===== src/rtl/toy_fetch_redirect_arb_pkg.sv =====
// ----------------------------------------------------------------------------
// toy_pack
// Shared types for the fetch redirect arbiter: the redirect source enum that
// is also driven out on redirect_src, the arbiter FSM states, and the fetch
// address width.
// ----------------------------------------------------------------------------
package toy_pack;

   localparam int ADDR_WIDTH = 32;

   typedef enum logic [1:0] {
      REDIR_NONE = 2'd0,
      REDIR_TRAP = 2'd1,
      REDIR_BRU  = 2'd2,
      REDIR_BPU  = 2'd3
   } redir_src_e;

   typedef enum logic {
      RUN  = 1'b0,
      HALT = 1'b1
   } redir_state_e;

endpackage : toy_pack


===== src/rtl/toy_fetch_redirect_arb_outstanding_cnt.sv =====
// ----------------------------------------------------------------------------
// toy_fetch_outstanding_cnt
// Tracks fetch memory requests in flight and how many of them became stale
// because of a redirect, so that their responses can be discarded.
//
// Ports
//   clk, rst_n       clock, asynchronous active-low reset
//   mem_req_fire_i   a fetch request was accepted this cycle
//   mem_rsp_vld_i    a fetch response returns this cycle
//   redirect_i       a redirect is issued this cycle (cancel_edge_en)
//   outstanding_o    requests in flight
//   full_o           outstanding_o == MAX_OUTSTANDING
//   rsp_drop_o       the current response belongs to a cancelled fetch
// ----------------------------------------------------------------------------
module toy_fetch_outstanding_cnt
   import toy_pack::*;
#(
   parameter int MAX_OUTSTANDING = 4,
   parameter int CNT_WIDTH       = $clog2(MAX_OUTSTANDING + 1)
) (
   input  logic                 clk,
   input  logic                 rst_n,
   input  logic                 mem_req_fire_i,
   input  logic                 mem_rsp_vld_i,
   input  logic                 redirect_i,
   output logic [CNT_WIDTH-1:0] outstanding_o,
   output logic                 full_o,
   output logic                 rsp_drop_o
);

   localparam logic [CNT_WIDTH-1:0] MAX_CNT = CNT_WIDTH'(MAX_OUTSTANDING);
   localparam logic [CNT_WIDTH-1:0] ONE     = CNT_WIDTH'(1);

   logic [CNT_WIDTH-1:0] out_q, out_d;
   logic [CNT_WIDTH-1:0] drop_q, drop_d;

   always_comb begin
      out_d = out_q;
      // Fire and response together leave the count unchanged; illegal
      // over/underflow saturates instead of wrapping.
      unique case ({mem_req_fire_i, mem_rsp_vld_i})
         2'b10:   if (out_q != MAX_CNT) out_d = out_q + ONE;
         2'b01:   if (out_q != '0)      out_d = out_q - ONE;
         default: out_d = out_q;
      endcase
   end

   always_comb begin
      drop_d = drop_q;
      if (redirect_i) begin
         // Everything in flight is stale except a response retiring right now.
         // A same-cycle fire is the redirected fetch itself, so it is not added.
         drop_d = (mem_rsp_vld_i && out_q != '0) ? out_q - ONE : out_q;
      end else if (mem_rsp_vld_i && drop_q != '0) begin
         drop_d = drop_q - ONE;
      end
   end

   always_ff @(posedge clk or negedge rst_n) begin
      if (!rst_n) begin
         out_q  <= '0;
         drop_q <= '0;
      end else begin
         out_q  <= out_d;
         drop_q <= drop_d;
      end
   end

   assign outstanding_o = out_q;
   assign full_o        = (out_q == MAX_CNT);
   assign rsp_drop_o    = mem_rsp_vld_i && (drop_q != '0);

   a_no_rsp_underflow : assert property (@(posedge clk) disable iff (!rst_n)
      mem_rsp_vld_i |-> (out_q != '0));

   a_no_fire_overflow : assert property (@(posedge clk) disable iff (!rst_n)
      (mem_req_fire_i && !mem_rsp_vld_i) |-> (out_q != MAX_CNT));

endmodule : toy_fetch_outstanding_cnt


===== src/rtl/toy_fetch_redirect_arb.sv =====
// ----------------------------------------------------------------------------
// toy_fetch_redirect_arb
// Arbitrates fetch redirects from trap, branch unit and branch predictor
// (fixed priority trap > bru > bpu), halts fetch after a trap until the trap
// handler releases it, and flags fetch responses made stale by a redirect.
//
// Build option: define TOY_FETCH_REDIRECT_BPU_EN to let the predictor port
// arbitrate; without it bpu_gnt is tied 0 and the bpu inputs are ignored.
//
// Ports
//   clk, rst_n                     clock, asynchronous active-low reset
//   trap_req_vld/pc, trap_release_en  trap redirect and trap-done release
//   bru_req_vld/pc                 branch-mispredict redirect
//   bpu_req_vld/pc                 predictor redirect
//   mem_req_fire, mem_rsp_vld      fetch request accepted / response returned
//   trap_gnt, bru_gnt, bpu_gnt     one-cycle grant, same cycle as the request
//   cancel_edge_en, fetch_update_pc  redirect pulse and its target
//   redirect_src                   winning source
//   fetch_stall                    suppress new fetches (HALT or full)
//   rsp_drop                       discard the current response
//   outstanding                    requests in flight
// All outputs are forced to 0 while rst_n is low.
// ----------------------------------------------------------------------------
module toy_fetch_redirect_arb
   import toy_pack::*;
#(
   parameter int MAX_OUTSTANDING = 4,
   parameter int CNT_WIDTH       = $clog2(MAX_OUTSTANDING + 1)
) (
   input  logic                  clk,
   input  logic                  rst_n,
   input  logic                  trap_req_vld,
   input  logic [ADDR_WIDTH-1:0] trap_req_pc,
   input  logic                  trap_release_en,
   input  logic                  bru_req_vld,
   input  logic [ADDR_WIDTH-1:0] bru_req_pc,
   input  logic                  bpu_req_vld,
   input  logic [ADDR_WIDTH-1:0] bpu_req_pc,
   input  logic                  mem_req_fire,
   input  logic                  mem_rsp_vld,
   output logic                  trap_gnt,
   output logic                  bru_gnt,
   output logic                  bpu_gnt,
   output logic                  cancel_edge_en,
   output logic [ADDR_WIDTH-1:0] fetch_update_pc,
   output redir_src_e            redirect_src,
   output logic                  fetch_stall,
   output logic                  rsp_drop,
   output logic [CNT_WIDTH-1:0]  outstanding
);

   redir_state_e          state_q, state_d;
   redir_src_e            win;
   logic [ADDR_WIDTH-1:0] win_pc;
   logic                  bpu_vld;
   logic [ADDR_WIDTH-1:0] bpu_pc;
   logic                  cnt_full;

`ifdef TOY_FETCH_REDIRECT_BPU_EN
   assign bpu_vld = bpu_req_vld;
   assign bpu_pc  = bpu_req_pc;
`else
   logic bpu_unused;
   assign bpu_vld    = 1'b0;
   assign bpu_pc     = '0;
   assign bpu_unused = ^{bpu_req_vld, bpu_req_pc};
`endif

   // Arbitration and next state. Requests that lose are not remembered.
   always_comb begin
      // NOTE: every signal gets a default before any branch so no path leaves
      // it unassigned; otherwise synthesis infers a latch.
      state_d = state_q;
      win     = REDIR_NONE;
      win_pc  = '0;
      unique case (state_q)
         RUN: begin
            if (trap_req_vld) begin
               win     = REDIR_TRAP;
               win_pc  = trap_req_pc;
               state_d = HALT;
            end else if (bru_req_vld) begin
               win    = REDIR_BRU;
               win_pc = bru_req_pc;
            end else if (bpu_vld) begin
               win    = REDIR_BPU;
               win_pc = bpu_pc;
            end
         end
         HALT: begin
            if (trap_release_en) state_d = RUN;
         end
         default: state_d = RUN;
      endcase
   end

   // NOTE: reset is in the sensitivity list, so it takes effect without a
   // clock edge; state registers use <= so all flops update together.
   always_ff @(posedge clk or negedge rst_n) begin
      if (!rst_n) state_q <= RUN;
      else        state_q <= state_d;
   end

   // Combinational outputs are masked by rst_n so they read 0 during reset
   // even while requesters keep their valids high.
   assign trap_gnt        = rst_n && (win == REDIR_TRAP);
   assign bru_gnt         = rst_n && (win == REDIR_BRU);
   assign bpu_gnt         = rst_n && (win == REDIR_BPU);
   assign cancel_edge_en  = rst_n && (win != REDIR_NONE);
   assign fetch_update_pc = rst_n ? win_pc : '0;
   assign redirect_src    = rst_n ? win : REDIR_NONE;
   // A response in the same cycle frees a slot, so a full counter only stalls
   // when nothing retires.
   assign fetch_stall     = rst_n && ((state_q == HALT) || (cnt_full && !mem_rsp_vld));

   toy_fetch_outstanding_cnt #(
      .MAX_OUTSTANDING (MAX_OUTSTANDING),
      .CNT_WIDTH       (CNT_WIDTH)
   ) u_cnt (
      .clk            (clk),
      .rst_n          (rst_n),
      .mem_req_fire_i (mem_req_fire),
      .mem_rsp_vld_i  (mem_rsp_vld),
      .redirect_i     (cancel_edge_en),
      .outstanding_o  (outstanding),
      .full_o         (cnt_full),
      .rsp_drop_o     (rsp_drop)
   );

endmodule : toy_fetch_redirect_arb


===== config.mk =====
export PLATFORM = ihp-sg13g2
export DESIGN_NAME = toy_fetch_redirect_arb
export DESIGN_NICKNAME = d
export VERILOG_FILES = /design/src/rtl/toy_fetch_redirect_arb_pkg.sv /design/src/rtl/toy_fetch_redirect_arb_outstanding_cnt.sv /design/src/rtl/toy_fetch_redirect_arb.sv
export SDC_FILE = /design/constraint.sdc
export NUM_CORES = 1
export LEC_CHECK = 0
export ABC_AREA = 1
export BUFFER_PORTS_ARGS = -buffer_cell sg13g2_buf_2
export CAP_MARGIN = 20
export CORE_MARGIN = 20
export CORE_UTILIZATION = 33
export DETAILED_ROUTE_END_ITERATION = 6
export HOLD_SLACK_MARGIN = 0.12
export PLACE_DENSITY = 0.87
export SLEW_MARGIN = 10
export SYNTH_ARGS = -nofsm -noshare
export SYNTH_HDL_FRONTEND = slang
export SYNTH_HIERARCHICAL = 1
export SYNTH_SLANG_ARGS = --single-unit

===== constraint.sdc =====
create_clock -name clk -period 1.05 [get_ports clk]
set_input_delay 0.21 -clock clk [delete_from_list [all_inputs] [get_ports clk]]
set_output_delay 0.21 -clock clk [all_outputs]
set_load 0.02 [all_outputs]

-- After elaboration in Yosys (flattened, before gate mapping)
Index checks and enable logic that the tools add are counted.
- register bits: 7
- input bits: 104
- output and inout port bits: 43
- word-level logic and storage cells: 49
- add/subtract/negate cells: 3
- equal/unequal tests: 9
- mux-type cells: 17
- bitwise gates (word level): 1
- reduce and logical (&&, ||, !) cells: 16
- operators by type and width (kind ; count):
    $mux 32 ; 4
    $mux 3 ; 5
    $logic_and 1x1->1 ; 8
    $mux 2 ; 4
    $eq 2x2->1 const B ; 3
    $pmux 3 s2 ; 1
    $reduce_bool 2->1 ; 3
    $reduce_bool 3->1 ; 2
    $sub 3x1->3 const B ; 2
    $eq 2x1->1 const B ; 2
    $ne 2x1->1 const B ; 2
    $add 3x1->3 const B ; 1
    $eq 3x3->1 const B ; 1
    $ne 3x3->1 const B ; 1
    $reduce_and 3->1 ; 1
    $mux 1 ; 2
    $pmux 1 s2 ; 1
    $logic_not 1->1 ; 1
    $logic_or 1x1->1 ; 1
    $not 1->1 ; 1

-- Logic depth before layout (Yosys ltp)
Gate-level depths: netlist of run 1.
- word-level depth: 6
- gate-level depth with buffers: 10
- gate-level depth less buffers: 9

-- By module
The synthesis of run 1 kept the hierarchy.
- by module, submodules not included (module ; times used ; cells an instance ; area each (µm²) ; seq. area each (µm²)):
    toy_fetch_redirect_arb ; 1 ; 129 ; 1193.9 ; 49.0
    toy_fetch_outstanding_cnt ; 1 ; 62 ; 767.5 ; 293.9

-- Least setup slack after synthesis of run 1
Ideal clock, no wire load.
- path kind: in2reg
- start point: in trap_req_vld
- end point: reg u_cnt.drop_q[0]
- library setup time: 119 ps
- data arrival time: 978 ps
- data required time: 931 ps
- setup slack: -47 ps
- stages: 9
- path buffers: 1
- path through: buf_8 > nor2_2 > nand2_1 > nand2_1 > inv_1 > a21oi_1 > nand2_1 > nand2_1 > nand2_1
- longest elaborated chain between the ends: 5
- elaborated cells between the ends (all ways): 6
- those cells by class: mux: 3; reduce/logical: 3
- ends and longest elaborated chain (item ; line ; source):
    start: declaration ; toy_fetch_redirect_arb.sv:32 ; input logic trap_req_vld,
    $mux 2 (*) ; toy_fetch_redirect_arb.sv:78 ; if (trap_req_vld) begin
    $mux 2 (*) ; toy_fetch_redirect_arb.sv:76 ; unique case (state_q)
    $reduce_bool 2->1 (*) ; toy_fetch_redirect_arb.sv:109 ; assign cancel_edge_en = rst_n && (win != REDIR_NONE);
    $logic_and 1x1->1 (*) ; toy_fetch_redirect_arb.sv:109 ;
    net cancel_edge_en ; toy_fetch_redirect_arb.sv:44 ; output logic cancel_edge_en,
    $mux 3 or $reduce_bool 2->1 (tied branches) ; -- ;
    end signal: assignment ; toy_fetch_redirect_arb_outstanding_cnt.sv:65 ; drop_q <= drop_d;
    end: declaration ; toy_fetch_redirect_arb_outstanding_cnt.sv:35 ; logic [CNT_WIDTH-1:0] drop_q, drop_d;
Mark *: on every way through the listed nets, which the timed path passes. The rest lies on a longest branch.
A chain may end at the register's enable or synchronous reset.

-- Worst setup path in the final report of run 1
- start point: reg state_q
- end point: out fetch_update_pc[7]
- longest elaborated chain between the ends: 2
- ends and longest elaborated chain (item ; line ; source):
    start: declaration ; toy_fetch_redirect_arb.sv:52 ; redir_state_e state_q, state_d;
    start signal: assignment ; toy_fetch_redirect_arb.sv:101 ; else state_q <= state_d;
    $mux 32 ; toy_fetch_redirect_arb.sv:76 ;
    $mux 32 ; toy_fetch_redirect_arb.sv:110 ; assign fetch_update_pc = rst_n ? win_pc : '0;
    end: declaration ; toy_fetch_redirect_arb.sv:45 ; output logic [ADDR_WIDTH-1:0] fetch_update_pc,
Every way passes these cells.

==> impl_metrics.csv, run 1 <==
group,metric,value,unit
final_layout,ff_latch_area,347,um^2
placed_design,placed_area,0.00304,mm^2
drt,via_count,1627,
critical_path,worstSetupStartpointType,"register",
critical_path,worst-path-max-fanout,8,
die,die-area,0.0137,mm^2
die,fp.coreArea,0.00552,mm^2
logic_synthesis,ys_types,21,
critical_path,required,840,ps
critical_path,critPathKind,"register to primary output",
status,violations,"setup timing",
logic_synthesis,synth_cells,191,
logic_synthesis,postSynthAreaPerCell,10.3,um^2
placed_design,place_congestion,0.582,
logic_synthesis,synth_fp_nets,295,
clocking,htreeDepth,1,
grt,track_usage,6.98,%
sta,final_hold_viol_count,0,
power_and_ir_drop,worst_ir_drop_vdd,0.0160,V
sta,layout_setup_ws,-59.6,ps
drt,wirelength,7.48,mm
sta,slew_viol_final,0,
grt,grt_util_metal3,10.0,%
flow_run,maxCapViolCount,0,
die,num_io_pins,147,
drt,drtPass1Iterations,4,
clocking,clk_pin_slew,40,ps
final_layout,n_antenna_cell,0,
logic_synthesis,ys_ff_latch,7,
clocking,clock_sinks,7,
die,chipWidth,117,um
logic_synthesis,synth_warnings,4,
placed_design,hpwl,6.32,mm
die,taps,0,
grt,grt_pass1_wl,10.7,mm
sta,worst_pin_slew,207,ps
sta,slew_headroom,91.7,%
sta,setup_viol,35,
min_path,min_path_type,"input pin to register",
placed_design,portBuffers,112,
clocking,clk_path_buf_depth,2,
final_layout,finalNetCount,435,
grt,grt_antenna_before_repair,0,
sta,worst_clock_skew,1.17,ps
grt,grt_pass1_vias,1545,
die,chipHeight,117,um
sta,finalCriticalPeriod,1110,ps
clocking,clock_latency,160,ps
final_layout,finalInstanceArea,0.00338,mm^2
drt,drt_iter0_markers,58,
clocking,cts-root-buf,"buf_4",
power_and_ir_drop,power_density,509,mW/mm^2
final_layout,final_cell_mix,"buf_2 (121), nand3_1 (68), nand2_1 (53)",
clocking,cts_buffers,3,
grt,grt.metal4_usage,0,%
grt,grt_max_degree,9,
status,status,"finished, violations left",
final_layout,area_growth,72.4,%
drt,antenna_left,0,
drt,wl_per_cell,22.7,um
final_layout,fillers,314,
critical_path,cp.arrival,900,ps
logic_synthesis,syn-cell-area,0.00196,mm^2
clocking,cts_tree,"done",
sta,fmax,901,MHz
drt,drc,0,
critical_path,end_kind,"primary output",
sta,rsz0062_at_grt,"true",
grt,grt_overflow,0,
die,initial_core_util,35.6,%
power_and_ir_drop,p_leak,0.162,uW
die,row_count,19,
sta,drv_fanout,0,
grt,busiest_layer,"Metal2",
sta,tns,-1240,ps
final_layout,layout_commonest_cell,"buf_2",
final_layout,drive_gt1_share,46.4,%
sta,fin_crit_sh,106,%
drt,vias_per_cell,4.93,
grt,grtUsagemetal2,19.0,%
final_layout,multi_input_area,0.00132,mm^2
logic_synthesis,ys_seq_area_share,17.5,%
-- worst max-delay path: stages (launching register included) --
cell      delay [ps]
dfrbpq_1         180
nor2_2           110
buf_8            120
buf_16            80
nand3_1           80
nand2_1           60
buf_2            110
-- sequential cells by signal, indices dropped and copies added, names as in the netlist --
name,cells
state_q,1
u_cnt/drop_q,3
u_cnt/outstanding_o,3
-- through the flow --
stage,setup WS [ps],cells,hold WS [ps],util (%),total power (uW)
finish,-59.6,330,177,61.3,1720
global route,-133,330,178,61.3,1830
CTS,-60.9,327,173,59.7,1660
detailed placement,-73.5,320,281,55.2,1400
global placement,-43.0,320,276,55.2,1370
floorplan,15.0,191,265,-,1090
-- timing repair --
action                     CTS  global route
setup buffers                3             3
resized for setup           23             6
setup endpoints to repair   34            40
hold buffers                 0             0
pin swaps                    7            10
-- path summary, 6_finish.rpt --
kind / start / to / slack [ps] / cells past startpoint
setup / recovery: state_q / fetch_update_pc[7] / -60 / 6
hold / removal: trap_release_en / state_q / 180 / 2
setup reg to reg: state_q / u_cnt/drop_q[0] / 20 / 9
hold reg to reg: u_cnt/drop_q[2] / u_cnt/drop_q[2] / 290 / 2
max in group asynchronous: rst_n / u_cnt/drop_q[0] / 550 / 2
min in group asynchronous: rst_n / u_cnt/outstanding_o[1] / 470 / 2
-- where the power goes --
| group | total, uW | switching, uW | internal [uW] |
|---|---|---|---|
| combinational | 956 | 507 | 450 |
| sequential | 589 | 59.8 | 529 |
| clock | 174 | 67.0 | 107 |
-- routing by layer --
| layer | up-vias | routed length [um] |
|---|---|---|
| Metal5 | - | 0 |
| Metal4 | 0 | 131 |
| Metal3 | 30 | 3020 |
| Metal2 | 691 | 4320 |
| Metal1 | 906 | - |
-- layout make-up --
cell class	count	share of cell area (%)
Timing Repair Buffer	152	46.7
Multi-Input combinational cell	152	38.9
Sequential cell	7	10.2
Inverter	14	2.47
Clock buffer	3	1.29
Tie cell	1	0.215
Clock inverter	1	0.161
-- cell families (layout without fill, tap and decap cells) --
kind of cell	Yosys count	in the layout	synth area share (%)
buf+inv	31	170	15.4
simple gates	141	141	60.9
xor+xnor	3	3	2.22
compound gates	8	8	3.70
other cells	1	1	0.370
flops	7	7	17.5
-- synth_stat cells (all sizes together) --
| master | number | share of area, % |
|---|---|---|
| tielo | 1 | 0.37 |
| nor2 | 6 | 3.0 |
| nand2 | 61 | 24 |
| nor2b | 2 | 0.93 |
| nand3 | 68 | 31 |
| xor2 | 1 | 0.74 |
| xnor2 | 2 | 1.5 |
| a21oi | 6 | 2.8 |
| dfrbpq | 7 | 17 |
| nor3 | 2 | 0.93 |
| o21ai | 2 | 0.93 |
| buf | 17 | 11 |
| inv | 14 | 4.3 |
| nand2b | 2 | 0.93 |
No activity file was read; power rests on OpenSTA's default activity.
==> run 2, diff against run 1 <==
--- a/config.mk
+++ b/config.mk
@@ -13,6 +13,7 @@
 export DETAILED_ROUTE_END_ITERATION = 6
 export HOLD_SLACK_MARGIN = 0.12
 export PLACE_DENSITY = 0.87
+export RECOVER_POWER = 25
 export SLEW_MARGIN = 10
 export SYNTH_ARGS = -nofsm -noshare
 export SYNTH_HDL_FRONTEND = slang
==> impl_metrics.csv, run 2 (same netlist as run 1, synthesis figures left out) <==
group,metric,value,unit
clocking,clock_sinks,7,
clocking,clk_pin_slew,40,ps
drt,vias_per_cell,4.93,
critical_path,end_kind,"primary output",
final_layout,finalNetCount,435,
grt,grt_pass1_vias,1545,
placed_design,portBuffers,112,
die,num_io_pins,147,
sta,fin_crit_sh,106,%
critical_path,worstSetupStartpointType,"input pin",
drt,drc,0,
placed_design,place_congestion,0.582,
grt,grt_overflow,0,
sta,hold_slack,177,ps
drt,via_count,1628,
status,status,"finished, violations left",
clocking,htreeDepth,1,
min_path,min_path_type,"input pin to register",
die,chipHeight,117,um
grt,track_usage,6.98,%
power_and_ir_drop,power_density,509,mW/mm^2
sta,drv_fanout,0,
sta,worst_pin_slew,213,ps
critical_path,crit_path_top_delay_cell,"buf_8",
placed_design,preCtsSetupSlack,-73.5,ps
drt,wirelength,7.48,mm
power_and_ir_drop,worst_ir_drop_vdd,0.0160,V
die,chipWidth,117,um
critical_path,path_cells,"buf_1 -> inv_2 -> nor2_2 -> buf_8 -> buf_16 -> nand3_1 -> nand2_1 -> buf_2",
critical_path,cpPeakStageDelay,120,ps
power_and_ir_drop,p_leak,0.162,uW
critical_path,cp.arrival,910,ps
critical_path,required,840,ps
die,taps,0,
final_layout,final_cell_mix,"buf_2 (120), nand3_1 (68), nand2_1 (53)",
final_layout,drive_gt1_share,46.1,%
placed_design,hpwl,6.32,mm
drt,antenna_left,0,
flow_run,maxCapViolCount,0,
status,violations,"setup timing",
clocking,clk_path_buf_depth,2,
die,row_count,19,
die,initial_core_util,35.6,%
sta,final_hold_viol_count,0,
clocking,cts_buffers,3,
drt,drt_iter0_markers,58,
die,fp.coreArea,0.00552,mm^2
clocking,cts-root-buf,"buf_4",
sta,slew_headroom,91.5,%
sta,finalCriticalPeriod,1120,ps
grt,grt_antenna_before_repair,0,
drt,drtPass1Iterations,4,
final_layout,layout_commonest_cell,"buf_2",
grt,grt_pass1_wl,10.7,mm
drt,wl_per_cell,22.7,um
critical_path,cp_num_buf_inv,5,
die,die-area,0.0137,mm^2
sta,setup_viol,35,
critical_path,worst-path-max-fanout,8,
final_layout,area_growth,72.3,%
final_layout,n_antenna_cell,0,
sta,worst_clock_skew,1.17,ps
clocking,cts_tree,"done",
critical_path,critPathKind,"input pin to primary output",
sta,slew_viol_final,0,
sta,rsz0062_at_grt,"true",
sta,fmax,896,MHz
sta,layout_setup_ws,-65.8,ps
clocking,clock_latency,160,ps
grt,grt_max_degree,9,
critical_path,critPathTopFamily,"buffers and inverters",
==> run 2: cell types whose count changed in the layout (fill, tap and decap cells not counted) <==
cell   change
buf_1      +1
buf_2      -1
==> run 2: power breakdown <==
part	switching [uW]	internal [uW]
registers	59.9	529
clock network	67.1	107
logic	506	449
==> run 2: repair_timing <==
item                                    CTS  global route
setup buffers                             3             3
pin swaps                                 7            10
hold buffers                              0             0
endpoints found under the setup margin   34            40
resized for setup                        23             6
==> run 2: layout make-up <==
class                      count  area (um^2)
clock buffer                   3         43.5
clock inverter                 1         5.44
fill                         315         2140
inverter                      14         83.5
multi-input combinational    152         1320
sequential                     7          347
tie                            1         7.26
timing repair buffer         152         1580
==> run 2: worst paths after layout <==
path | slack [ps] | end | startpoint | cells after the start
setup / recovery | -70 | fetch_update_pc[7] | rst_n | 8
hold / removal | 180 | state_q | trap_release_en | 2
setup reg to reg | 20 | u_cnt/drop_q[0] | state_q | 9
hold reg to reg | 290 | u_cnt/drop_q[2] | u_cnt/drop_q[2] | 2
max in group asynchronous | 520 | u_cnt/drop_q[0] | rst_n | 2
min in group asynchronous | 510 | u_cnt/outstanding_o[1] | rst_n | 2
==> run 2: metrics by stage <==
stage               instances  utilization [%]  setup TNS [ps]  cell area, um^2  total power (uW)
global route              330             61.3           -3960             3380              1830
detailed placement        320             55.2            -847             3040              1400
floorplan                 191                -               0             1970              1090
CTS                       327             59.7           -1500             3290              1660
finish                    330             61.3           -1410             3380              1720
global placement          320             55.2            -306             3040              1370
==> run 2: metal layers <==
metal / up-vias / wire length, um / GRT usage (%) / part of all wire [%]
Metal5: - / 0 / 0 / 0
Metal4: 0 / 144 / 0 / 1.9
Metal3: 32 / 3010 / 10.0 / 40
Metal2: 690 / 4320 / 19.0 / 58
Metal1: 906 / - / - / -
